==> src/rtl/fc_pkg.sv <==
// Shared types and constants for the FC-layer input-vector RAM sequencer.
package fc_pkg;

   typedef enum logic [2:0] {
      ST_IDLE  = 3'd0,
      ST_LOAD  = 3'd1,
      ST_PRIME = 3'd2,
      ST_READ  = 3'd3,
      ST_DONE  = 3'd4
   } fc_state_e;

   // The RAM presents this many consecutive words per read address.
   localparam int WIN_WORDS = 16;
   localparam int WIN_SHIFT = $clog2(WIN_WORDS);

endpackage

==> src/rtl/fc_ram_seq_if.sv <==
// Input stream, RAM control and MAC-window handshake bundle.
// slave: the sequencer side; master: the surrounding datapath side.
interface fc_ram_seq_if
   import fc_pkg::*;
#(
   parameter int DWIDTH = 16,
   parameter int AWIDTH = 9,
   parameter int NWIDTH = 8
);

   // layer input stream
   logic                        in_valid;
   logic [DWIDTH-1:0]           in_data;
   logic                        in_ready;

   // RAM pins
   logic                        ram_wren;
   logic [AWIDTH-1:0]           ram_waddr;
   logic [DWIDTH-1:0]           ram_din;
   logic [AWIDTH-1:0]           ram_raddr;

   // window handshake towards the MAC array
   logic                        win_valid;
   logic                        win_ready;
   logic [AWIDTH-WIN_SHIFT-1:0] win_idx;
   logic [NWIDTH-1:0]           neuron_idx;
   logic                        win_last;

   modport slave (
      input  in_valid, in_data, win_ready,
      output in_ready, ram_wren, ram_waddr, ram_din, ram_raddr,
             win_valid, win_idx, neuron_idx, win_last
   );

   modport master (
      output in_valid, in_data, win_ready,
      input  in_ready, ram_wren, ram_waddr, ram_din, ram_raddr,
             win_valid, win_idx, neuron_idx, win_last
   );

endinterface

==> src/rtl/fc_ram_seq_win_cnt.sv <==
// Nested window/neuron counter: rd_ptr steps by one window per handshake,
// wraps at the end of the vector and then bumps the neuron index.
module fc_win_cnt
   import fc_pkg::*;
#(
   parameter int AWIDTH  = 9,
   parameter int NWIDTH  = 8,
   parameter int IN_LEN  = 256,
   parameter int OUT_LEN = 10
) (
   input  logic                        clk,
   input  logic                        rst_n,
   input  logic                        clear,      // restart at window 0, neuron 0
   input  logic                        advance,    // window handshake
   output logic [AWIDTH-1:0]           rd_ptr_nxt, // drives the RAM read address
   output logic [AWIDTH-WIN_SHIFT-1:0] win_idx,
   output logic [NWIDTH-1:0]           neuron_idx,
   output logic                        at_last_win,
   output logic                        at_last_neuron
);

   localparam logic [AWIDTH-1:0] LAST_PTR    = AWIDTH'(IN_LEN - WIN_WORDS);
   localparam logic [AWIDTH-1:0] STEP        = AWIDTH'(WIN_WORDS);
   localparam logic [NWIDTH-1:0] LAST_NEURON = NWIDTH'(OUT_LEN - 1);

   logic [AWIDTH-1:0] rd_ptr;
   logic [NWIDTH-1:0] neuron_nxt;

   assign at_last_win    = (rd_ptr == LAST_PTR);
   assign at_last_neuron = (neuron_idx == LAST_NEURON);
   assign win_idx        = rd_ptr[AWIDTH-1:WIN_SHIFT];

   // Next pointer/neuron; the final handshake wraps rd_ptr but holds the neuron.
   always_comb begin
      rd_ptr_nxt = rd_ptr;
      neuron_nxt = neuron_idx;
      if (clear) begin
         rd_ptr_nxt = '0;
         neuron_nxt = '0;
      end else if (advance) begin
         if (at_last_win) begin
            rd_ptr_nxt = '0;
            if (!at_last_neuron)
               neuron_nxt = neuron_idx + 1'b1;
         end else begin
            rd_ptr_nxt = rd_ptr + STEP;
         end
      end
   end

   // Counter registers.
   always_ff @(posedge clk or negedge rst_n) begin
      if (!rst_n) begin
         rd_ptr     <= '0;
         neuron_idx <= '0;
      end else begin
         rd_ptr     <= rd_ptr_nxt;
         neuron_idx <= neuron_nxt;
      end
   end

endmodule

==> src/rtl/fc_ram_seq.sv <==
// FC-layer input-vector RAM sequencer: loads IN_LEN words, then replays the
// vector OUT_LEN times as 16-word windows with valid/ready backpressure.
module fc_ram_seq
   import fc_pkg::*;
#(
   parameter int DWIDTH  = 16,
   parameter int AWIDTH  = 9,
   parameter int IN_LEN  = 256,
   parameter int OUT_LEN = 10,
   parameter int NWIDTH  = 8
) (
   input  logic         clk,
   input  logic         rst_n,
   input  logic         start,
   output logic         busy,
   output logic         done,
   fc_ram_seq_if.slave  bus
);

   localparam logic [AWIDTH-1:0] LAST_WADDR = AWIDTH'(IN_LEN - 1);

   fc_state_e         state, state_nxt;
   logic [AWIDTH-1:0] wr_ptr, wr_ptr_nxt;
   logic              accept;
   logic              win_hs;
   logic              at_last_win;
   logic              at_last_neuron;

   assign accept = (state == ST_LOAD) && bus.in_valid;
   assign win_hs = (state == ST_READ) && bus.win_ready;

   fc_win_cnt #(
      .AWIDTH  (AWIDTH),
      .NWIDTH  (NWIDTH),
      .IN_LEN  (IN_LEN),
      .OUT_LEN (OUT_LEN)
   ) u_win_cnt (
      .clk            (clk),
      .rst_n          (rst_n),
      .clear          (state == ST_PRIME),
      .advance        (win_hs),
      .rd_ptr_nxt     (bus.ram_raddr),
      .win_idx        (bus.win_idx),
      .neuron_idx     (bus.neuron_idx),
      .at_last_win    (at_last_win),
      .at_last_neuron (at_last_neuron)
   );

   // State and write-pointer registers.
   always_ff @(posedge clk or negedge rst_n) begin
      if (!rst_n) begin
         state  <= ST_IDLE;
         wr_ptr <= '0;
      end else begin
         state  <= state_nxt;
         wr_ptr <= wr_ptr_nxt;
      end
   end

   // Next-state and write-pointer logic.
   always_comb begin
      state_nxt  = state;
      wr_ptr_nxt = wr_ptr;
      unique case (state)
         ST_IDLE: begin
            if (start) begin
               state_nxt  = ST_LOAD;
               wr_ptr_nxt = '0;
            end
         end
         ST_LOAD: begin
            if (accept) begin
               wr_ptr_nxt = wr_ptr + 1'b1;
               if (wr_ptr == LAST_WADDR)
                  state_nxt = ST_PRIME;
            end
         end
         // One idle RAM cycle so it latches read address 0 after the last write.
         ST_PRIME: state_nxt = ST_READ;
         ST_READ: begin
            if (win_hs && at_last_win && at_last_neuron)
               state_nxt = ST_DONE;
         end
         ST_DONE: state_nxt = ST_IDLE;
         default: state_nxt = ST_IDLE;
      endcase
   end

   // Write path is a pass-through of the input stream while loading.
   assign bus.in_ready  = (state == ST_LOAD);
   assign bus.ram_wren  = accept;
   assign bus.ram_waddr = (state == ST_LOAD) ? wr_ptr : '0;
   assign bus.ram_din   = (state == ST_LOAD) ? bus.in_data : '0;

   assign bus.win_valid = (state == ST_READ);
   assign bus.win_last  = (state == ST_READ) && at_last_win;

   assign busy = (state != ST_IDLE);
   assign done = (state == ST_DONE);

endmodule

==> src/flat_wrapper.sv <==
// flat-port wrapper written by rule: the top's interface ports become plain ports
module fc_ram_seq_flat import fc_pkg::*;
#(
   parameter int DWIDTH  = 16,
   parameter int AWIDTH  = 9,
   parameter int IN_LEN  = 256,
   parameter int OUT_LEN = 10,
   parameter int NWIDTH  = 8
)
  (clk, rst_n, start, busy, done, bus_in_valid, bus_in_data, bus_win_ready, bus_in_ready, bus_ram_wren, bus_ram_waddr, bus_ram_din, bus_ram_raddr, bus_win_valid, bus_win_idx, bus_neuron_idx, bus_win_last);
  fc_ram_seq_if #(.DWIDTH(DWIDTH), .AWIDTH(AWIDTH), .NWIDTH(NWIDTH)) bus_i ();
  input  logic clk;
  input  logic rst_n;
  input  logic start;
  output logic busy;
  output logic done;
  input wire logic [$bits(bus_i.in_valid)-1:0] bus_in_valid;
  input wire logic [$bits(bus_i.in_data)-1:0] bus_in_data;
  input wire logic [$bits(bus_i.win_ready)-1:0] bus_win_ready;
  output wire logic [$bits(bus_i.in_ready)-1:0] bus_in_ready;
  output wire logic [$bits(bus_i.ram_wren)-1:0] bus_ram_wren;
  output wire logic [$bits(bus_i.ram_waddr)-1:0] bus_ram_waddr;
  output wire logic [$bits(bus_i.ram_din)-1:0] bus_ram_din;
  output wire logic [$bits(bus_i.ram_raddr)-1:0] bus_ram_raddr;
  output wire logic [$bits(bus_i.win_valid)-1:0] bus_win_valid;
  output wire logic [$bits(bus_i.win_idx)-1:0] bus_win_idx;
  output wire logic [$bits(bus_i.neuron_idx)-1:0] bus_neuron_idx;
  output wire logic [$bits(bus_i.win_last)-1:0] bus_win_last;
  assign bus_i.in_valid = bus_in_valid;
  assign bus_i.in_data = bus_in_data;
  assign bus_i.win_ready = bus_win_ready;
  assign bus_in_ready = bus_i.in_ready;
  assign bus_ram_wren = bus_i.ram_wren;
  assign bus_ram_waddr = bus_i.ram_waddr;
  assign bus_ram_din = bus_i.ram_din;
  assign bus_ram_raddr = bus_i.ram_raddr;
  assign bus_win_valid = bus_i.win_valid;
  assign bus_win_idx = bus_i.win_idx;
  assign bus_neuron_idx = bus_i.neuron_idx;
  assign bus_win_last = bus_i.win_last;
  fc_ram_seq #(.DWIDTH(DWIDTH), .AWIDTH(AWIDTH), .IN_LEN(IN_LEN), .OUT_LEN(OUT_LEN), .NWIDTH(NWIDTH)) u_core (.clk(clk), .rst_n(rst_n), .start(start), .busy(busy), .done(done), .bus(bus_i));
endmodule
==> config.mk <==
export PLATFORM = ihp-sg13g2
export DESIGN_NAME = fc_ram_seq_flat
export DESIGN_NICKNAME = d
export VERILOG_FILES = /design/src/rtl/fc_pkg.sv /design/src/rtl/fc_ram_seq_if.sv /design/src/rtl/fc_ram_seq_win_cnt.sv /design/src/rtl/fc_ram_seq.sv /design/src/flat_wrapper.sv
export SDC_FILE = /design/constraint.sdc
export NUM_CORES = 1
export LEC_CHECK = 0
export BUFFER_PORTS_ARGS = -buffer_cell sg13g2_buf_2
export CAP_MARGIN = 25
export CORE_AREA = 35 35 125 128
export CTS_CLUSTER_DIAMETER = 150
export DETAILED_ROUTE_END_ITERATION = 10
export DIE_AREA = 0 0 160 163
export GPL_TIMING_DRIVEN = 0
export PLACE_DENSITY = 0.76
export SLEW_MARGIN = 20
export SYNTH_ARGS = -nofsm -noshare
export SYNTH_HDL_FRONTEND = slang
export SYNTH_SLANG_ARGS = --single-unit
==> constraint.sdc <==
create_clock -name clk -period 1.44 [get_ports clk]
set_clock_uncertainty 0.05 [all_clocks]
set_input_delay 0.072 -clock clk [delete_from_list [all_inputs] [get_ports clk]]
set_output_delay 0.072 -clock clk [all_outputs]
set_load 0.005 [all_outputs]
# Word level (Yosys, flattened, before mapping)
# Index checks and enable logic that the tools add are counted.
# Widths: inputs -> output; s select.
[totals] word_cells=49 output_inout_bits=53 regBits=29 input_bits=21
[classes] reduce_logical=13 addsub=3 mux=17 eq_ne=12
[ops] operator="$mux 9" n=6
[ops] operator="$mux 8" n=4
[ops] operator="$eq 9x8->1 const B" n=2
[ops] operator="$pmux 9 s2" n=1
[ops] operator="$mux 16" n=1
[ops] operator="$mux 3" n=4
[ops] operator="$pmux 3 s4" n=1
[ops] operator="$add 9x1->9 const B" n=1
[ops] operator="$add 9x5->9 const B" n=1
[ops] operator="$add 8x1->8 const B" n=1
[ops] operator="$eq 8x4->1 const B" n=1
[ops] operator="$eq 3x2->1 const B" n=2
[ops] operator="$ne 2x1->1 const B" n=3
[ops] operator="$reduce_and 3->1" n=2
[ops] operator="$reduce_bool 2->1" n=3
[ops] operator="$logic_and 1x1->1" n=5
[ops] operator="$ne 2x2->1 const B" n=2
[ops] operator="$reduce_and 4->1" n=1
[ops] operator="$eq 3x1->1 const B" n=1
[ops] operator="$eq 3x3->1 const B" n=1
[ops] operator="$logic_not 3->1" n=1
[ops] operator="$reduce_bool 3->1" n=1

# Depth between registers and ports, before layout
# Gate-level depths: netlist of the first run.
[depth] depth_word=6 mapped_depth=6 ltp_nobuf=4

# Cells and area by module
# From an unflattened synthesis of the first run, not the netlist that was laid out.
[unflattened] cells_unflattened=203 hier_area_um2=3102.5
[by_module_without_submodules] mod="fc_ram_seq" seq_area_each_um2=587.9 cells_per_inst=115 area_each_um2=1560.3 instances=1
[by_module_without_submodules] mod="fc_win_cnt" seq_area_each_um2=832.8 cells_per_inst=88 area_each_um2=1542.2 instances=1

# Worst setup path after synthesis of the first run
# Ideal clock, no wire load.
[synth_timing] path_type="register -> register" from="register u_core.u_win_cnt.rd_ptr[6]" to="register u_core.u_win_cnt.neuron_idx[4]" path_slack_ps=324 t_required_ps=1268 synth_period_minus_slack_ps=1116 setup_time_ps=122 stages_incl_launch_ff=5 path_buffers=0 t_arrival_ps=944 cell_sequence="dfrbpq_1 nand4_1 or3_2 nor3_1 mux2_1"
[synth_via] elab_chain_len=3
[synth_lines] item="start: declaration" line="fc_ram_seq_win_cnt.sv:26" text="logic [AWIDTH-1:0] rd_ptr;"
[synth_lines] item="start signal: assignment" line="fc_ram_seq_win_cnt.sv:57" text="rd_ptr <= rd_ptr_nxt;"
[synth_lines] item="$eq 9x8->1" line="fc_ram_seq_win_cnt.sv:29" text="assign at_last_win = (rd_ptr == LAST_PTR);"
[synth_lines] item="$reduce_bool 2->1 (no source line)"
[synth_lines] item="$reduce_and 3->1 (no source line)"
[synth_lines] item="end signal: assignment" line="fc_ram_seq_win_cnt.sv:58" text="neuron_idx <= neuron_nxt;"
[synth_lines] item="end: declaration" line="fc_ram_seq_win_cnt.sv:17" text="output logic [NWIDTH-1:0] neuron_idx,"
# No other way between the ends.
# A chain may end at the register's enable or synchronous reset.

# Worst setup path after layout of the first run
[layout_timing] from="register u_core.state[2]" to="output bus_ram_raddr[5]"
[layout_via] elab_chain_len=4 elab_cells_between_ends=5 cone_classes="2 x eq/ne; 2 x mux; 1 x reduce/logical"
[layout_lines] item="start: declaration" line="fc_ram_seq.sv:22" text="fc_state_e state, state_nxt;"
[layout_lines] item="start signal: assignment" line="fc_ram_seq.sv:55" text="state <= state_nxt;"
[layout_lines] item="$eq 3x2->1" line="fc_ram_seq.sv:30" text="assign win_hs = (state == ST_READ) && bus.win_ready;"
[layout_lines] item="$logic_and 1x1->1" line="fc_ram_seq.sv:30"
[layout_lines] item="$mux 9" line="fc_ram_seq_win_cnt.sv:40" text="end else if (advance) begin"
[layout_lines] item="$mux 9 (*)" line="fc_ram_seq_win_cnt.sv:37" text="if (clear) begin"
[layout_lines] item="end: declaration" line="flat_wrapper.sv:24" text="output wire logic [$bits(bus_i.ram_raddr)-1:0] bus_ram_raddr;"
# Mark *: on every way between the ends. The rest lies on a longest branch, timed or not.

==> flow_summary.yaml, run 1 <==
worst_setup_path:
  start_kind: "flop"
  path_cells: "nand2b_1 > buf_1 > buf_2 > nor2_2 > buf_2 > buf_2 > nor2_1 > buf_2"
  ff2ff_setup_slack_ps: 170
  r2r_start: "u_core.state[1]$_DFFE_PN0P_"
  worstSetupPathType: "reg2out"
  reg2reg_depth: 6
  max_stage_delay_ps: 220
  crit_top_cell: "buf_2"
  worstPathMaxFanout: 8
  crit_arrival_ps: 1210
  cp.required_ps: 1320
  r2r-end: "u_core.wr_ptr[8]$_DFFE_PN0P_"
  cp_slowest_cell: "dfrbpq_2"
  endpoint_kind: "output pin"
  crit_start: "u_core.state[2]$_DFFE_PN0P_"
  critPathCapture: "bus_ram_raddr[5]"
finish:
  finalNonFillerCells: 302
  area_delta_synth_final_pct: 30.2
  drive_gt1_frac: 0.325
  multi_input_area_mm2: 0.00157
  seqCellArea_mm2: 0.00142
  diodes: 0
  final.fill_count: 457
  nNetsFinal: 322
clocking:
  cts_made_buffers: 9
  htreeDepth: 3
  cts_tree: "built"
  holdBufCountCts: 0
  root_buffer: "buf_4"
  cts_sinks: 29
  clock_latency_ps: 220
  cts.clk_slew.worst_paths_ps: 40
  clk_path_buf_depth: 2
synth:
  ys_top_cells_by_count: "and2_1, dfrbpq_1, nor2_1, nand4_1, buf_1"
  syn_area_mm2: 0.00312
  yosysMostFrequentCell: "and2_1"
  synth-xor-area-share: 0.0465
  syn_nets: 223
  synth.top_cell.area_share: 0.455
  synth-simple-area-share: 0.375
  synth_cells: 202
  synth.distinct_cells: 28
  ys_seq_area_frac: 0.455
  avgSynthCellArea_um2: 15.5
  synth_top_flop_cell: "dfrbpq_1"
  synth_comb_area_leader: "simple AND/OR/NAND/NOR gates"
  yosysTopAreaCell: "dfrbpq_1"
  synth_seq_cells: 29
  synth_mux_area_frac: 0.0523
  synth_area_leaders: "dfrbpq_1, and2_1, nor2_1, mux2_1, nand4_1"
  yosys_warnings: 1
  synth_compound_area_frac: 0.0285
timing:
  fin_tns_setup_ps: 0
  rsz0062_at_grt: "false"
  drv_fanout: 0
  drv_slew: 0
  tightestPinTransition_ps: 362
  setup_viol: 0
  max_freq_mhz: 750
  min_period_ps: 1330
  max_slew_margin: 0.856
  fin_crit_sh: 0.926
  hold_viol: 0
power:
  peakVddDrop_mv: 3.95
  p_int_mw: 1.59
  clkPwrFrac: 0.216
  p_switching_mw: 0.381
  combPwrFrac: 0.143
  seqPwrFrac: 0.641
  fin_total_pwr_mw: 1.97
  powerDensity_mw_per_mm2: 484
  leakage_nw: 255
  swShare: 0.193
floorplanning:
  n_tap_cell: 0
  fp.dieH_um: 163
  die_width_um: 160
  core-area_mm2: 0.00780
  start_util: 0.400
  ios: 74
  die_area_mm2: 0.0261
  row_count: 23
route:
  vias: 1710
  ant_nets: 0
  drcViolationCount: 0
  vias_per_cell: 5.66
  dr.pass1.iters: 4
  wl_per_cell_um: 29.1
  initialDrtViolationCount: 97
  totalWireLength_um: 8780
grt:
  grt.overflow.total: 0
  grt_pass1_vias: 1752
  grt.total_usage: 0.0442
  antenna_found_initial: 0
  grt_max_degree: 9
  grt_pass1_wl_um: 12500
placement:
  gp_congestion: 0.630
  hpwl_um: 7220
  placed_cells: 288
  port-buffer-count: 73
status:
  status: "complete, no violations"
min_path:
  hold_class: "in2reg"
job:
  drv_cap: 0
[what timing repair did]
item,4_1_cts,5_1_grt
gates resized for setup,3,5
setup buffers,1,2
pin swaps,1,1
setup endpoints to repair,4,24
[placed cells by master, fill, tap and decap left out, types with 2 or more instances in the layout]
master and instances:
o21ai_1 4, or2_1 3, nor3_1 7, nand2_1 8, a21o_1 2, mux2_1 9
and2_1 39, nor4_2 2, nand3_1 7, nand2b_1 4, nand4_1 13, a21oi_1 2
nor2_1 24, buf_2 80, buf_4 10, xnor2_1 3, dfrbpq_1 27, nor2b_1 3
dfrbpq_2 2, buf_1 19, and3_1 2, xor2_1 7, inv_1 11, nor4_1 7
[worst max-delay path: cells and delay by family (launching register included)]
kind          cells  cell delay, ps
flops             1             220
simple gates      3             230
buf+inv           5             550
[cell type report]
| class | count | share of cell area |
|---|---|---|
| buffer | 11 | 0.0205 |
| clock buffer | 9 | 0.0321 |
| clock inverter | 3 | 0.00401 |
| inverter | 8 | 0.0107 |
| multi-input combinational | 153 | 0.387 |
| sequential | 29 | 0.350 |
| timing repair buffer | 89 | 0.195 |
[power groups by stage]
stage	logic, mW	clock network [mW]	registers [mW]
after detailed placement	0.288	0	1.27
final	0.281	0.426	1.26
after global routing	0.313	0.465	1.27
after CTS	0.290	0.436	1.26
after floorplan	0.143	0	1.26
after global placement	0.273	0	1.27
[routing by layer]
layer | vias up | global-route usage | routed length [um]
Metal2 | 785 | 0.102 | 4310
Metal5 | - | 0 | 0
Metal3 | 23 | 0.0759 | 4270
Metal4 | 0 | 0.00171 | 196
Metal1 | 902 | - | -
[cell families (layout without fill, tap and decap cells)]
group                     after synthesis  in the layout
AOI/OAI and AO/OA                       9              9
xor gates and xnor gates               10             10
buffers and inverters                  20            120
DFF                                    29             29
muxes                                   9              9
and+or+nand+nor                       125            125
[metrics by stage]
stage               instance area, um^2  hold slack, ps  setup WS [ps]   util
floorplan                          3120             119            324      -
global placement                   3790             224            177  0.485
detailed placement                 3880             224           76.0  0.497
CTS                                4040            67.9           9.73  0.518
global route                       4070            68.9           11.3  0.521
finish                             4070            79.7            107  0.521
[worst min-delay path by stage]
stage | cells past startpoint | slack, ps | startpoint | end
after floorplan | 0 | 120 | rst_n | u_core.state[0]$_DFFE_PN0P_
after global placement | 1 | 220 | u_core.u_win_cnt.rd_ptr[1]$_DFF_PN0_ | u_core.u_win_cnt.rd_ptr[1]$_DFF_PN0_
after detailed placement | 1 | 220 | u_core.u_win_cnt.rd_ptr[1]$_DFF_PN0_ | u_core.u_win_cnt.rd_ptr[1]$_DFF_PN0_
after CTS | 4 | 70 | bus_win_ready | u_core.u_win_cnt.rd_ptr[5]$_DFF_PN0_
after global routing | 4 | 70 | bus_win_ready | u_core.u_win_cnt.rd_ptr[5]$_DFF_PN0_
final | 4 | 80 | bus_win_ready | u_core.u_win_cnt.rd_ptr[5]$_DFF_PN0_
[registers in the layout, summed over array words and instances (netlist names)]
signal,cells
u_core.state,3
u_core.u_win_cnt.neuron_idx,8
u_core.u_win_cnt.rd_ptr,9
u_core.wr_ptr,9
Note: power is estimated with default switching activity, not from simulation.
==> run 2, diff against run 1 <==
--- a/config.mk
+++ b/config.mk
@@ -12,7 +12,7 @@
 export DETAILED_ROUTE_END_ITERATION = 10
 export DIE_AREA = 0 0 160 163
 export GPL_TIMING_DRIVEN = 0
-export PLACE_DENSITY = 0.76
+export PLACE_DENSITY = 0.65
 export SLEW_MARGIN = 20
 export SYNTH_ARGS = -nofsm -noshare
 export SYNTH_HDL_FRONTEND = slang
==> run 2 against run 1 <==
- sequential power is essentially flat
- global-route usage is essentially flat
- utilization grew 0.33 points
- die area is the same
- maximum frequency grew 0.32%
- wire length shrank 0.55%
- non-clock buffer count is the same
- clock power grew 4%
- critical endpoint is now bus_ram_wren
==> flow_summary.yaml, run 2 (synthesis gave the netlist of run 1 again) <==
worst_setup_path:
  max_stage_delay_ps: 240
  path_cells: "nor2_1 > buf_2 > buf_1 > nand3_1 > inv_1 > buf_2"
  worstSetupPathType: "reg2out"
  endpoint_kind: "output pin"
  cp_slowest_cell: "nand3_1"
  cp.required_ps: 1320
  worstPathMaxFanout: 8
  cp_top_family: "buffers and inverters"
  start_kind: "flop"
  crit_cells: 6
  crit_arrival_ps: 1210
  crit_top_cell: "buf_2"
  reg2reg_depth: 6
  ff2ff_setup_slack_ps: 140
  crit_buf_inv: 4
timing:
  drv_fanout: 0
  fin_tns_setup_ps: 0
  min_period_ps: 1330
  setup_viol: 0
  fin_crit_sh: 0.923
  hold_viol: 0
  max_slew_margin: 0.856
  max_freq_mhz: 752
  tightestPinTransition_ps: 361
  drv_slew: 0
floorplanning:
  n_tap_cell: 0
  start_util: 0.400
  die_area_mm2: 0.0261
  fp.dieH_um: 163
  row_count: 23
  die_width_um: 160
  ios: 74
  core-area_mm2: 0.00780
grt:
  grt.overflow.total: 0
  grt.metal4_usage: 0
  grt_pass1_vias: 1725
  grt_max_degree: 9
  metal3_usage: 0.0676
  use_metal2: 0.115
  grt.total_usage: 0.0444
  grt_pass1_wl_um: 12500
  grt.busiest_layer: "Metal2"
  antenna_found_initial: 0
power:
  leakage_nw: 251
  peakVddDrop_mv: 4.10
  powerDensity_mw_per_mm2: 486
finish:
  area_delta_synth_final_pct: 31.0
  diodes: 0
  final_common_cell: "buf_2"
  drive_gt1_frac: 0.331
  multi_input_area_mm2: 0.00158
  seqCellArea_mm2: 0.00142
  final.fill_count: 469
  largestRegisters: "u_core.u_win_cnt.rd_ptr: 9 flops, u_core.wr_ptr: 9 flops, u_core.u_win_cnt.neuron_idx: 8 flops"
  most-common-layout-cells: "buf_2, and2_1, dfrbpq_1"
  finalNonFillerCells: 302
  nNetsFinal: 322
clocking:
  clock_latency_ps: 230
  root_buffer: "buf_4"
  clk_path_buf_depth: 2
  cts_made_buffers: 9
  htreeDepth: 3
  cts.clk_slew.worst_paths_ps: 40
  cts_tree: "built"
  cts_sinks: 29
placement:
  placed_cells: 287
  gp_congestion: 0.549
  hpwl_um: 7170
  port-buffer-count: 73
status:
  status: "complete, no violations"
min_path:
  hold_depth: 4
  hold_class: "in2reg"
route:
  drcViolationCount: 0
  wl_per_cell_um: 28.9
  ant_nets: 0
  initialDrtViolationCount: 71
  vias: 1670
  vias_per_cell: 5.53
  totalWireLength_um: 8730
  dr.pass1.iters: 4
job:
  drv_cap: 0
run 2: per-stage QoR:
stage          hold slack, ps  setup slack, ps  total power [mW]  utilization  cell area [um^2]
2_1_floorplan             119              324              1.40            -              3120
3_3_place_gp              221             92.2              1.55        0.485              3790
3_5_place_dp              200             42.3              1.56        0.496              3870
4_1_cts                  65.9             13.1              2.00        0.521              4060
5_1_grt                  72.9            -1.74              2.07        0.525              4090
6_report                 76.7              111              1.99        0.525              4090
run 2: worst paths after layout:
check	from	endpoint
worst max-delay path	u_core.state[1]$_DFFE_PN0P_	bus_ram_wren
worst min-delay path	bus_win_ready	u_core.u_win_cnt.rd_ptr[5]$_DFF_PN0_
worst max register to register	u_core.state[1]$_DFFE_PN0P_	u_core.wr_ptr[8]$_DFFE_PN0P_
worst min register to register	u_core.u_win_cnt.rd_ptr[0]$_DFF_PN0_	u_core.u_win_cnt.rd_ptr[0]$_DFF_PN0_
max in group asynchronous	rst_n	u_core.u_win_cnt.rd_ptr[1]$_DFF_PN0_
min in group asynchronous	rst_n	u_core.u_win_cnt.rd_ptr[8]$_DFF_PN0_
run 2: layout make-up:
class | count | area share
Multi-Input combinational cell | 153 | 0.387
Sequential cell | 29 | 0.348
Timing Repair Buffer | 88 | 0.196
Clock buffer | 9 | 0.0319
Buffer | 12 | 0.0222
Inverter | 8 | 0.0106
Clock inverter | 3 | 0.00399
run 2: what timing repair did:
action                                  in CTS  in global routing
setup buffers                                2                  0
endpoints found under the hold margin        1                  0
endpoints found under the setup margin       5                 25
hold buffers                                 1                  0
gates resized for setup                      2                  9
pin swaps                                    1                  1
run 2: worst register-to-register path: cells and delay by family (launching register included):
kind / cells / stage delay (ps)
simple gates: 3 / 530
compound gates: 1 / 110
buf+inv: 2 / 270
flops: 1 / 220
run 2: metal layers:
metal | wire length [um] | vias up
Metal1 | - | 907
Metal2 | 5170 | 747
Metal3 | 3500 | 16
Metal4 | 62 | 0
Metal5 | 0 | -
run 2: power breakdown:
group,switching (mW),internal [mW],total [mW]
combinational,0.124,0.159,0.283
clock,0.208,0.234,0.442
sequential,0.0676,1.20,1.26
